===== src/rtl/monitor_event_scheduler_if.sv =====
// Event-source and monitor-facing signal bundle for monitor_event_scheduler.
// The master side drives input-stream events; the slave side is the scheduler.
interface monitor_event_scheduler_if #(
  parameter int DATA_W     = 64,
  parameter int FIFO_DEPTH = 4
);
  localparam int LVL_W = $clog2(FIFO_DEPTH) + 1;

  logic signed [DATA_W-1:0] in0_data;
  logic                     in0_valid;
  logic signed [DATA_W-1:0] in1_data;
  logic                     in1_valid;
  logic signed [DATA_W-1:0] input_0;
  logic                     new_input_0;
  logic signed [DATA_W-1:0] input_1;
  logic                     new_input_1;
  logic                     tick;
  logic                     dropped;
  logic [LVL_W-1:0]         fifo_level;

  modport master (
    output in0_data, in0_valid, in1_data, in1_valid,
    input  input_0, new_input_0, input_1, new_input_1, tick, dropped, fifo_level
  );

  modport slave (
    input  in0_data, in0_valid, in1_data, in1_valid,
    output input_0, new_input_0, input_1, new_input_1, tick, dropped, fifo_level
  );
endinterface


===== src/rtl/monitor_event_scheduler.sv =====
// Queues input-stream events and issues them to the monitor one per slot,
// interleaving a periodic evaluation tick that always wins a tie.
module monitor_event_scheduler #(
  parameter int DATA_W     = 64,
  parameter int FIFO_DEPTH = 4,
  parameter int PERIOD     = 500,
  parameter int MIN_GAP    = 2
) (
  input  logic                     clk,
  input  logic                     rst,
  input  logic                     en,
  monitor_event_scheduler_if.slave bus
);
  localparam int PTR_W = $clog2(FIFO_DEPTH);
  localparam int LVL_W = PTR_W + 1;
  localparam int CNT_W = $clog2(PERIOD);
  localparam int GAP_W = (MIN_GAP > 1) ? $clog2(MIN_GAP) : 1;

  typedef struct packed {
    logic [1:0]        mask;
    logic [DATA_W-1:0] d0;
    logic [DATA_W-1:0] d1;
  } entry_t;

  typedef enum logic [1:0] {IDLE, ISSUE_TICK, ISSUE_EV, GAP} state_t;

  entry_t            mem_q [FIFO_DEPTH];
  entry_t            new_entry;
  entry_t            head;
  logic [PTR_W-1:0]  wr_ptr_q, wr_ptr_d, rd_ptr_q, rd_ptr_d;
  logic [LVL_W-1:0]  level_q, level_d;
  logic [CNT_W-1:0]  cnt_q, cnt_d;
  logic [GAP_W-1:0]  gap_q, gap_d;
  state_t            state_q, state_d;
  logic              tp_q, tp_d;
  logic              dropped_q, dropped_d;
  logic [DATA_W-1:0] in0_q, in0_d, in1_q, in1_d;
  logic              new0_q, new0_d, new1_q, new1_d, tick_q, tick_d;
  logic              push, pop, full, empty, accept, wrap;

  assign push   = en & (bus.in0_valid | bus.in1_valid);
  assign pop    = en & (state_q == ISSUE_EV);
  assign full   = (level_q == LVL_W'(FIFO_DEPTH));
  assign empty  = (level_q == '0);
  // A full FIFO still takes the push when the head leaves on the same edge.
  assign accept = push & (~full | pop);
  assign wrap   = (cnt_q == CNT_W'(PERIOD - 1));
  assign head   = mem_q[rd_ptr_q];

  always_comb begin
    new_entry.mask = {bus.in1_valid, bus.in0_valid};
    new_entry.d0   = bus.in0_valid ? bus.in0_data : '0;
    new_entry.d1   = bus.in1_valid ? bus.in1_data : '0;
  end

  always_comb begin
    wr_ptr_d  = wr_ptr_q;
    rd_ptr_d  = rd_ptr_q;
    level_d   = level_q;
    cnt_d     = cnt_q;
    gap_d     = gap_q;
    state_d   = state_q;
    tp_d      = tp_q;
    dropped_d = dropped_q | (push & full & ~pop);
    in0_d     = in0_q;
    in1_d     = in1_q;
    new0_d    = new0_q;
    new1_d    = new1_q;
    tick_d    = tick_q;
    if (en) begin
      in0_d  = '0;
      in1_d  = '0;
      new0_d = 1'b0;
      new1_d = 1'b0;
      tick_d = 1'b0;
      cnt_d  = wrap ? '0 : cnt_q + CNT_W'(1);
      if (accept) wr_ptr_d = wr_ptr_q + PTR_W'(1);
      if (pop)    rd_ptr_d = rd_ptr_q + PTR_W'(1);
      case ({accept, pop})
        2'b10:   level_d = level_q + LVL_W'(1);
        2'b01:   level_d = level_q - LVL_W'(1);
        default: level_d = level_q;
      endcase
      // A wrap on the very edge that issues the tick re-arms it.
      tp_d = wrap | (tp_q & (state_q != ISSUE_TICK));
      case (state_q)
        IDLE: begin
          if (tp_q)        state_d = ISSUE_TICK;
          else if (!empty) state_d = ISSUE_EV;
        end
        ISSUE_TICK: begin
          tick_d  = 1'b1;
          gap_d   = '0;
          state_d = (MIN_GAP > 1) ? GAP : IDLE;
        end
        ISSUE_EV: begin
          new0_d  = head.mask[0];
          new1_d  = head.mask[1];
          in0_d   = head.d0;
          in1_d   = head.d1;
          gap_d   = '0;
          state_d = (MIN_GAP > 1) ? GAP : IDLE;
        end
        GAP: begin
          if (gap_q == GAP_W'(MIN_GAP - 2)) state_d = IDLE;
          else                              gap_d   = gap_q + GAP_W'(1);
        end
        default: state_d = IDLE;
      endcase
    end
  end

  always_ff @(posedge clk) begin
    if (rst) begin
      wr_ptr_q  <= '0;
      rd_ptr_q  <= '0;
      level_q   <= '0;
      cnt_q     <= '0;
      gap_q     <= '0;
      state_q   <= IDLE;
      tp_q      <= 1'b0;
      dropped_q <= 1'b0;
      in0_q     <= '0;
      in1_q     <= '0;
      new0_q    <= 1'b0;
      new1_q    <= 1'b0;
      tick_q    <= 1'b0;
    end else begin
      wr_ptr_q  <= wr_ptr_d;
      rd_ptr_q  <= rd_ptr_d;
      level_q   <= level_d;
      cnt_q     <= cnt_d;
      gap_q     <= gap_d;
      state_q   <= state_d;
      tp_q      <= tp_d;
      dropped_q <= dropped_d;
      in0_q     <= in0_d;
      in1_q     <= in1_d;
      new0_q    <= new0_d;
      new1_q    <= new1_d;
      tick_q    <= tick_d;
    end
  end

  always_ff @(posedge clk) begin
    if (accept) mem_q[wr_ptr_q] <= new_entry;
  end

  assign bus.input_0     = in0_q;
  assign bus.input_1     = in1_q;
  assign bus.new_input_0 = new0_q & en;
  assign bus.new_input_1 = new1_q & en;
  assign bus.tick        = tick_q & en;
  assign bus.dropped     = dropped_q;
  assign bus.fifo_level  = level_q;
endmodule


===== src/flat_wrapper.sv =====
// flat-port wrapper written by rule: the top's interface ports become plain ports
module monitor_event_scheduler_flat 
#(
  parameter int DATA_W     = 64,
  parameter int FIFO_DEPTH = 4,
  parameter int PERIOD     = 500,
  parameter int MIN_GAP    = 2
)
  (clk, rst, en, bus_in0_data, bus_in0_valid, bus_in1_data, bus_in1_valid, bus_input_0, bus_new_input_0, bus_input_1, bus_new_input_1, bus_tick, bus_dropped, bus_fifo_level);
  monitor_event_scheduler_if #(.DATA_W(DATA_W), .FIFO_DEPTH(FIFO_DEPTH)) bus_i ();
  input  logic clk;
  input  logic rst;
  input  logic en;
  input wire logic [$bits(bus_i.in0_data)-1:0] bus_in0_data;
  input wire logic [$bits(bus_i.in0_valid)-1:0] bus_in0_valid;
  input wire logic [$bits(bus_i.in1_data)-1:0] bus_in1_data;
  input wire logic [$bits(bus_i.in1_valid)-1:0] bus_in1_valid;
  output wire logic [$bits(bus_i.input_0)-1:0] bus_input_0;
  output wire logic [$bits(bus_i.new_input_0)-1:0] bus_new_input_0;
  output wire logic [$bits(bus_i.input_1)-1:0] bus_input_1;
  output wire logic [$bits(bus_i.new_input_1)-1:0] bus_new_input_1;
  output wire logic [$bits(bus_i.tick)-1:0] bus_tick;
  output wire logic [$bits(bus_i.dropped)-1:0] bus_dropped;
  output wire logic [$bits(bus_i.fifo_level)-1:0] bus_fifo_level;
  assign bus_i.in0_data = bus_in0_data;
  assign bus_i.in0_valid = bus_in0_valid;
  assign bus_i.in1_data = bus_in1_data;
  assign bus_i.in1_valid = bus_in1_valid;
  assign bus_input_0 = bus_i.input_0;
  assign bus_new_input_0 = bus_i.new_input_0;
  assign bus_input_1 = bus_i.input_1;
  assign bus_new_input_1 = bus_i.new_input_1;
  assign bus_tick = bus_i.tick;
  assign bus_dropped = bus_i.dropped;
  assign bus_fifo_level = bus_i.fifo_level;
  monitor_event_scheduler #(.DATA_W(DATA_W), .FIFO_DEPTH(FIFO_DEPTH), .PERIOD(PERIOD), .MIN_GAP(MIN_GAP)) u_core (.clk(clk), .rst(rst), .en(en), .bus(bus_i));
endmodule

===== config.mk =====
export PLATFORM = ihp-sg13g2
export DESIGN_NAME = monitor_event_scheduler_flat
export DESIGN_NICKNAME = d
export VERILOG_FILES = /design/src/rtl/monitor_event_scheduler_if.sv /design/src/rtl/monitor_event_scheduler.sv /design/src/flat_wrapper.sv
export SDC_FILE = /design/constraint.sdc
export NUM_CORES = 1
export LEC_CHECK = 0
export BUFFER_PORTS_ARGS = -buffer_cell sg13g2_buf_2
export CAP_MARGIN = 5
export CELL_PAD_IN_SITES_DETAIL_PLACEMENT = 0
export CELL_PAD_IN_SITES_GLOBAL_PLACEMENT = 1
export CORE_MARGIN = 22
export CORE_UTILIZATION = 35
export CTS_CLUSTER_SIZE = 8
export DETAILED_ROUTE_END_ITERATION = 8
export HOLD_SLACK_MARGIN = 0.1
export PLACE_DENSITY_LB_ADDON = 0.1
export SETUP_SLACK_MARGIN = 0.3
export SLEW_MARGIN = 20
export SYNTH_ARGS = -nofsm -noshare
export SYNTH_HDL_FRONTEND = slang
export SYNTH_SLANG_ARGS = --single-unit
export TNS_END_PERCENT = 30

===== constraint.sdc =====
create_clock -name clk -period 3.6 [get_ports clk]
set_input_delay 0.72 -clock clk [delete_from_list [all_inputs] [get_ports clk]]
set_output_delay 0.72 -clock clk [all_outputs]
set_load 0.02 [all_outputs]

==> results of run 1 <==
==> cell families after synthesis <==
logic type                Yosys count  synth area share [%]
xor gates and xnor gates            9                 0.238
muxes                             651                  26.2
other                               1                0.0132
and+or+nand+nor                   208                  3.47
AOI/OAI and AO/OA                 152                  2.94
DFF                               673                  60.1
buffers and inverters             420                  7.05
==> path summary, 6_finish.rpt <==
path	start	cells past startpoint	slack [ns]	endpoint
max	en	8	1.12	u_core.mem_q[2][64]$_DFFE_PP_
min	u_core.tick_q$_SDFFE_PP0P_	2	0.30	u_core.tick_q$_SDFFE_PP0P_
max reg2reg	u_core.state_q[1]$_SDFFE_PP0P_	7	1.36	u_core.mem_q[2][64]$_DFFE_PP_
min reg2reg	u_core.tick_q$_SDFFE_PP0P_	2	0.30	u_core.tick_q$_SDFFE_PP0P_
==> metrics by stage <==
step | utilization [%] | hold WS (ns) | setup slack [ns] | power [W]
floorplan | - | 0.282 | 1.67 | 0.0133
global placement | 39.0 | 0.294 | 0.728 | 0.0137
detailed placement | 39.0 | 0.293 | 0.663 | 0.0137
CTS | 42.4 | 0.301 | 1.09 | 0.0207
global route | 42.4 | 0.308 | 0.936 | 0.0212
finish | 42.4 | 0.302 | 1.12 | 0.0205
==> layout make-up <==
type / count / area (sq um)
Clock buffer: 114 / 5170
Clock inverter: 1 / 5.44
Fill cell: 9049 / 89600
Inverter: 135 / 735
Multi-Input combinational cell: 1020 / 18100
Sequential cell: 673 / 33000
Tie cell: 673 / 4880
Timing Repair Buffer: 483 / 4050
==> metal layers <==
metal | vias up | track usage, %
Metal2 | 7735 | 16.3
Metal4 | 0 | 0
Metal3 | 50 | 11.7
Metal1 | 9368 | -
Metal5 | - | 0
==> Yosys cell counts, drive strengths merged, types with 3 or more instances <==
cell type,instances
nand4,4
buf,285
xnor2,5
mux4,130
nand3b,3
dfrbpq,673
nand2,8
nor4,3
nor2b,9
a22oi,131
nand3,8
inv,135
and2,135
o21ai,10
a21oi,11
nor3,8
and3,5
mux2,521
xor2,4
nor2,18
==> worst max-delay path, delay by kind of cell <==
family	cells	cell delay, ns
mux	1	0.16
simple gates	3	1.11
buf+inv	4	0.70
==> report_power, final <==
group          internal [W]  switching, W
sequential           0.0116      0.000373
clock               0.00459       0.00231
combinational      0.000997      0.000630
==> registers in the layout, summed over array words and instances, names as in the netlist, 2 cells and up, named ones only <==
name,flops
u_core.state_q,2
u_core.rd_ptr_q,2
u_core.wr_ptr_q,2
u_core.bus.fifo_level,3
u_core.cnt_q,9
u_core.bus.input_1,64
u_core.mem_q,520
u_core.bus.input_0,64
==> impl_metrics.json, run 1 <==
{
  "fin_skew_ns": 0.00762,
  "ys_ff_latch": 673,
  "cp_data_required_time_ns": 3.82,
  "most-common-layout-cells": "673 x dfrbpq_1, 673 x tiehi, 521 x mux2_1",
  "crit_path_end_kind": "flop",
  "yosys-top-cells-area": "dfrbpq_1 60%, mux2_1 17%, mux4_1 9.0%, a22oi_1 2.6%, buf_1 2.5%",
  "slew_violations": 0,
  "dp.cells": 2984,
  "drv_fanout": 1,
  "slowest_delay_ns": 0.71,
  "die_h_um": 440,
  "numCtsBuffers": 102,
  "crit_top_cell": "buf_2",
  "crit_type": "in2reg",
  "taps": 0,
  "num_io_pins": 268,
  "failed_checks": "fanout limit",
  "fp.dieW_um": 440,
  "overflow": 0,
  "placed_cell_area_sq_um": 60700,
  "antenna_found_initial": 0,
  "status": "complete, but fails checks",
  "p_leak_nw": 6030,
  "avgRoutedWirePerCell_um": 33.5,
  "clock-sinks": 673,
  "htreeDepth": 4,
  "fin_crit_sh_pct": 68.9,
  "synth.distinct_cells": 32,
  "synth_top_cell_area_share_pct": 60.1,
  "postCtsSetupRepairBufs": 0,
  "dieArea_sq_um": 194000,
  "dpl.hpwl_mm": 79.7,
  "finalNonFillerCells": 3099,
  "path_cells": "buf_2 > nand3b_1 > nand3_1 > nand4_1 > buf_8 > buf_2 > buf_2 > mux2_1",
  "layout-drive-gt1-share_pct": 12.9,
  "path_clk_slew_ns": 0.02,
  "tns_ns": 0,
  "wl_metal2_mm": 55.1,
  "synth-warning-count": 1,
  "finalHoldViolations": 0,
  "cap_violations": 0,
  "track_usage_pct": 6.91,
  "grt_pass1_wl_mm": 154,
  "final_area_sq_um": 65900,
  "wl_metal3_mm": 48.4,
  "routed_wl_mm": 104,
  "ant_nets": 0,
  "fin_crit_ns": 2.48,
  "synth_cells": 2114,
  "num_vias": 17200,
  "cts.repair.resized": 0,
  "pwr_density_cell_nw_per_um2": 312,
  "cts_hold_buf": 0,
  "core.rowCount": 104,
  "worstPathMaxFanout": 8,
  "syn2layout_area_growth_pct": 20.0,
  "drc": 0,
  "clock_latency_ns": 0.35,
  "hold_path.class": "reg2reg",
  "grt_pass1_vias": 19500,
  "tightest_slew_ns": 0.842,
  "viasPerCell": 5.54,
  "firstDrtPassIters": 4,
  "ys_seq_area_share_pct": 60.1,
  "core_area_sq_um": 155000,
  "start_util_pct": 35.3,
  "io_buffers": 267,
  "routed-wl-metal4_um": 225,
  "fin_nets": 3221,
  "setup_viol": 0,
  "cpMaxStageDelayCell": "nand4_1",
  "cts_tree": "built",
  "start_kind": "primary input",
  "synthFlopType": "dfrbpq_1",
  "max_freq_mhz": 403,
  "drtIter0Drc": 601,
  "crit_arrival_ns": 2.70,
  "relSlewSlack_pct": 66.4,
  "grt_max_degree": 17,
  "synth.cell_area_sq_um": 54900,
  "antenna_cells": 0,
  "top_layer": "Metal4",
  "yosysTopAreaCell": "dfrbpq_1",
  "syn_area_per_cell_sq_um": 26.0,
  "cts.root.buffer_cell": "buf_16",
  "cts_buffer_depth": 3,
  "rsz0062_at_grt": "false",
  "max-vdd-ir-drop_mv": 3.66,
  "gp_congestion": 0.520
}
Note: power is estimated with default switching activity, not from simulation.
==> run 2: changes to the inputs <==
clock period = 2 ns   (was 3.6 ns; I/O delays follow)
==> impl_metrics.json, run 2 (synthesized netlist as in run 1, its figures left out) <==
{
  "wl_metal2_mm": 54.9,
  "fillCellCount": 8969,
  "crit_path_end_kind": "flop",
  "cts_buffer_depth": 3,
  "antenna_cells": 0,
  "grt_max_degree": 17,
  "layout-drive-gt1-share_pct": 15.1,
  "tns_ns": 0,
  "htreeDepth": 4,
  "avgRoutedWirePerCell_um": 33.5,
  "relSlewSlack_pct": 83.8,
  "max-vdd-ir-drop_mv": 12.8,
  "num_io_pins": 268,
  "finalHoldViolations": 0,
  "dieArea_sq_um": 194000,
  "routed_wl_mm": 105,
  "p_leak_nw": 6010,
  "start_util_pct": 35.3,
  "wl_metal3_mm": 49.3,
  "grt-busiest-layer": "Metal2",
  "numCtsBuffers": 102,
  "fin_total_pwr_w": 0.0370,
  "gp_congestion": 0.519,
  "hold_ws_ns": 0.311,
  "die_h_um": 440,
  "largest_register": "u_core.mem_q",
  "drv_fanout": 1,
  "firstDrtPassIters": 4,
  "io_buffers": 267,
  "pwr_density_cell_nw_per_um2": 557,
  "grt_util_metal2_pct": 16.3,
  "grtUsagemetal4_pct": 0,
  "cts_hold_buf": 0,
  "largest_reg_flops": 520,
  "globalRoutemetal3Util_pct": 12.0,
  "worstPathMaxFanout": 7,
  "routed-wl-metal4_um": 403,
  "r2r_cells": 7,
  "tightest_slew_ns": 0.406,
  "final_area_sq_um": 66500,
  "fin_crit_sh_pct": 76.6,
  "max_freq_mhz": 653,
  "path_clk_slew_ns": 0.03,
  "crit_arrival_ns": 1.76,
  "setup_viol": 0,
  "failed_checks": "fanout limit",
  "crit_type": "reg2reg",
  "finalNonFillerCells": 3123,
  "placed_cell_area_sq_um": 61300,
  "core_area_sq_um": 155000,
  "ant_nets": 0,
  "num_vias": 17100,
  "hold_depth": 2,
  "fin_skew_ns": 0.00766,
  "clock-sinks": 673,
  "cts.root.buffer_cell": "buf_16",
  "r2r_setup_slack_ns": 0.47,
  "antenna_found_initial": 0,
  "core.rowCount": 104,
  "clock_latency_ns": 0.35,
  "slew_violations": 0,
  "cts_tree": "built",
  "fp.dieW_um": 440,
  "fin_nets": 3245,
  "track_usage_pct": 6.97,
  "dpl.hpwl_mm": 80.2,
  "grt_pass1_wl_mm": 155,
  "taps": 0,
  "syn2layout_area_growth_pct": 21.0,
  "cap_violations": 0,
  "most-common-layout-cells": "673 x dfrbpq_1, 673 x tiehi, 521 x mux2_1",
  "rsz0062_at_grt": "false",
  "start_kind": "flop",
  "drc": 0,
  "fin_crit_ns": 1.53,
  "dp.cells": 3008,
  "grt_pass1_vias": 19600,
  "cp_data_required_time_ns": 2.23,
  "drtIter0Drc": 436,
  "status": "complete, but fails checks",
  "overflow": 0,
  "viasPerCell": 5.49,
  "hold_path.class": "reg2reg"
}
==> run 2: cell count changes in the layout (fill, tap and decap cells not counted) <==
cell	previous run	this run
buf_1	200	150
buf_2	280	325
buf_4	1	17
buf_8	2	15
==> run 2: metal layers <==
layer	vias to the layer above	share of wire (%)
Metal1	9409	-
Metal2	7683	52
Metal3	48	47
Metal4	0	0.39
Metal5	-	0
==> run 2: worst max-delay path, stage by stage (launching register included) <==
cell and delay (ns):
dfrbpq_1 0.23, nor2_1 0.15, nand3_1 0.16, nand4_1 0.10
buf_4 0.16, buf_4 0.15, buf_1 0.24, mux2_1 0.21
==> run 2: report_power, final <==
group          switching [W]  total, W  internal (W)
sequential          0.000659    0.0216        0.0209
combinational        0.00115   0.00299       0.00184
clock                0.00416    0.0124       0.00827
==> run 2: worst paths after layout <==
path,startpoint,to
worst max-delay path,u_core.bus.fifo_level[1]$_SDFFE_PP0P_,u_core.mem_q[3][70]$_DFFE_PP_
worst min-delay path,u_core.tick_q$_SDFFE_PP0P_,u_core.tick_q$_SDFFE_PP0P_
worst max register to register,u_core.bus.fifo_level[1]$_SDFFE_PP0P_,u_core.mem_q[3][70]$_DFFE_PP_
worst min register to register,u_core.tick_q$_SDFFE_PP0P_,u_core.tick_q$_SDFFE_PP0P_
==> run 2: layout make-up <==
class	count	area [sq um]	share of cell area (%)
flip-flops and latches	673	33000	49.6
multi-input cells	1020	18100	27.2
clock buffers	114	5170	7.78
tie cells	673	4880	7.35
repair buffers	507	4640	6.98
inverters	135	735	1.11
clock inverters	1	5.44	0.00819
==> run 2: through the flow <==
stage	setup slack, ns	util (%)
floorplan	0.504	-
global placement	0.189	39.4
detailed placement	0.166	39.4
CTS	0.426	42.7
global route	0.302	42.7
finish	0.468	42.7
==> run 2: repair_timing <==
action,4_1_cts,5_1_grt
gates resized for setup,0,1
setup buffers,0,0
setup endpoints to repair,0,1
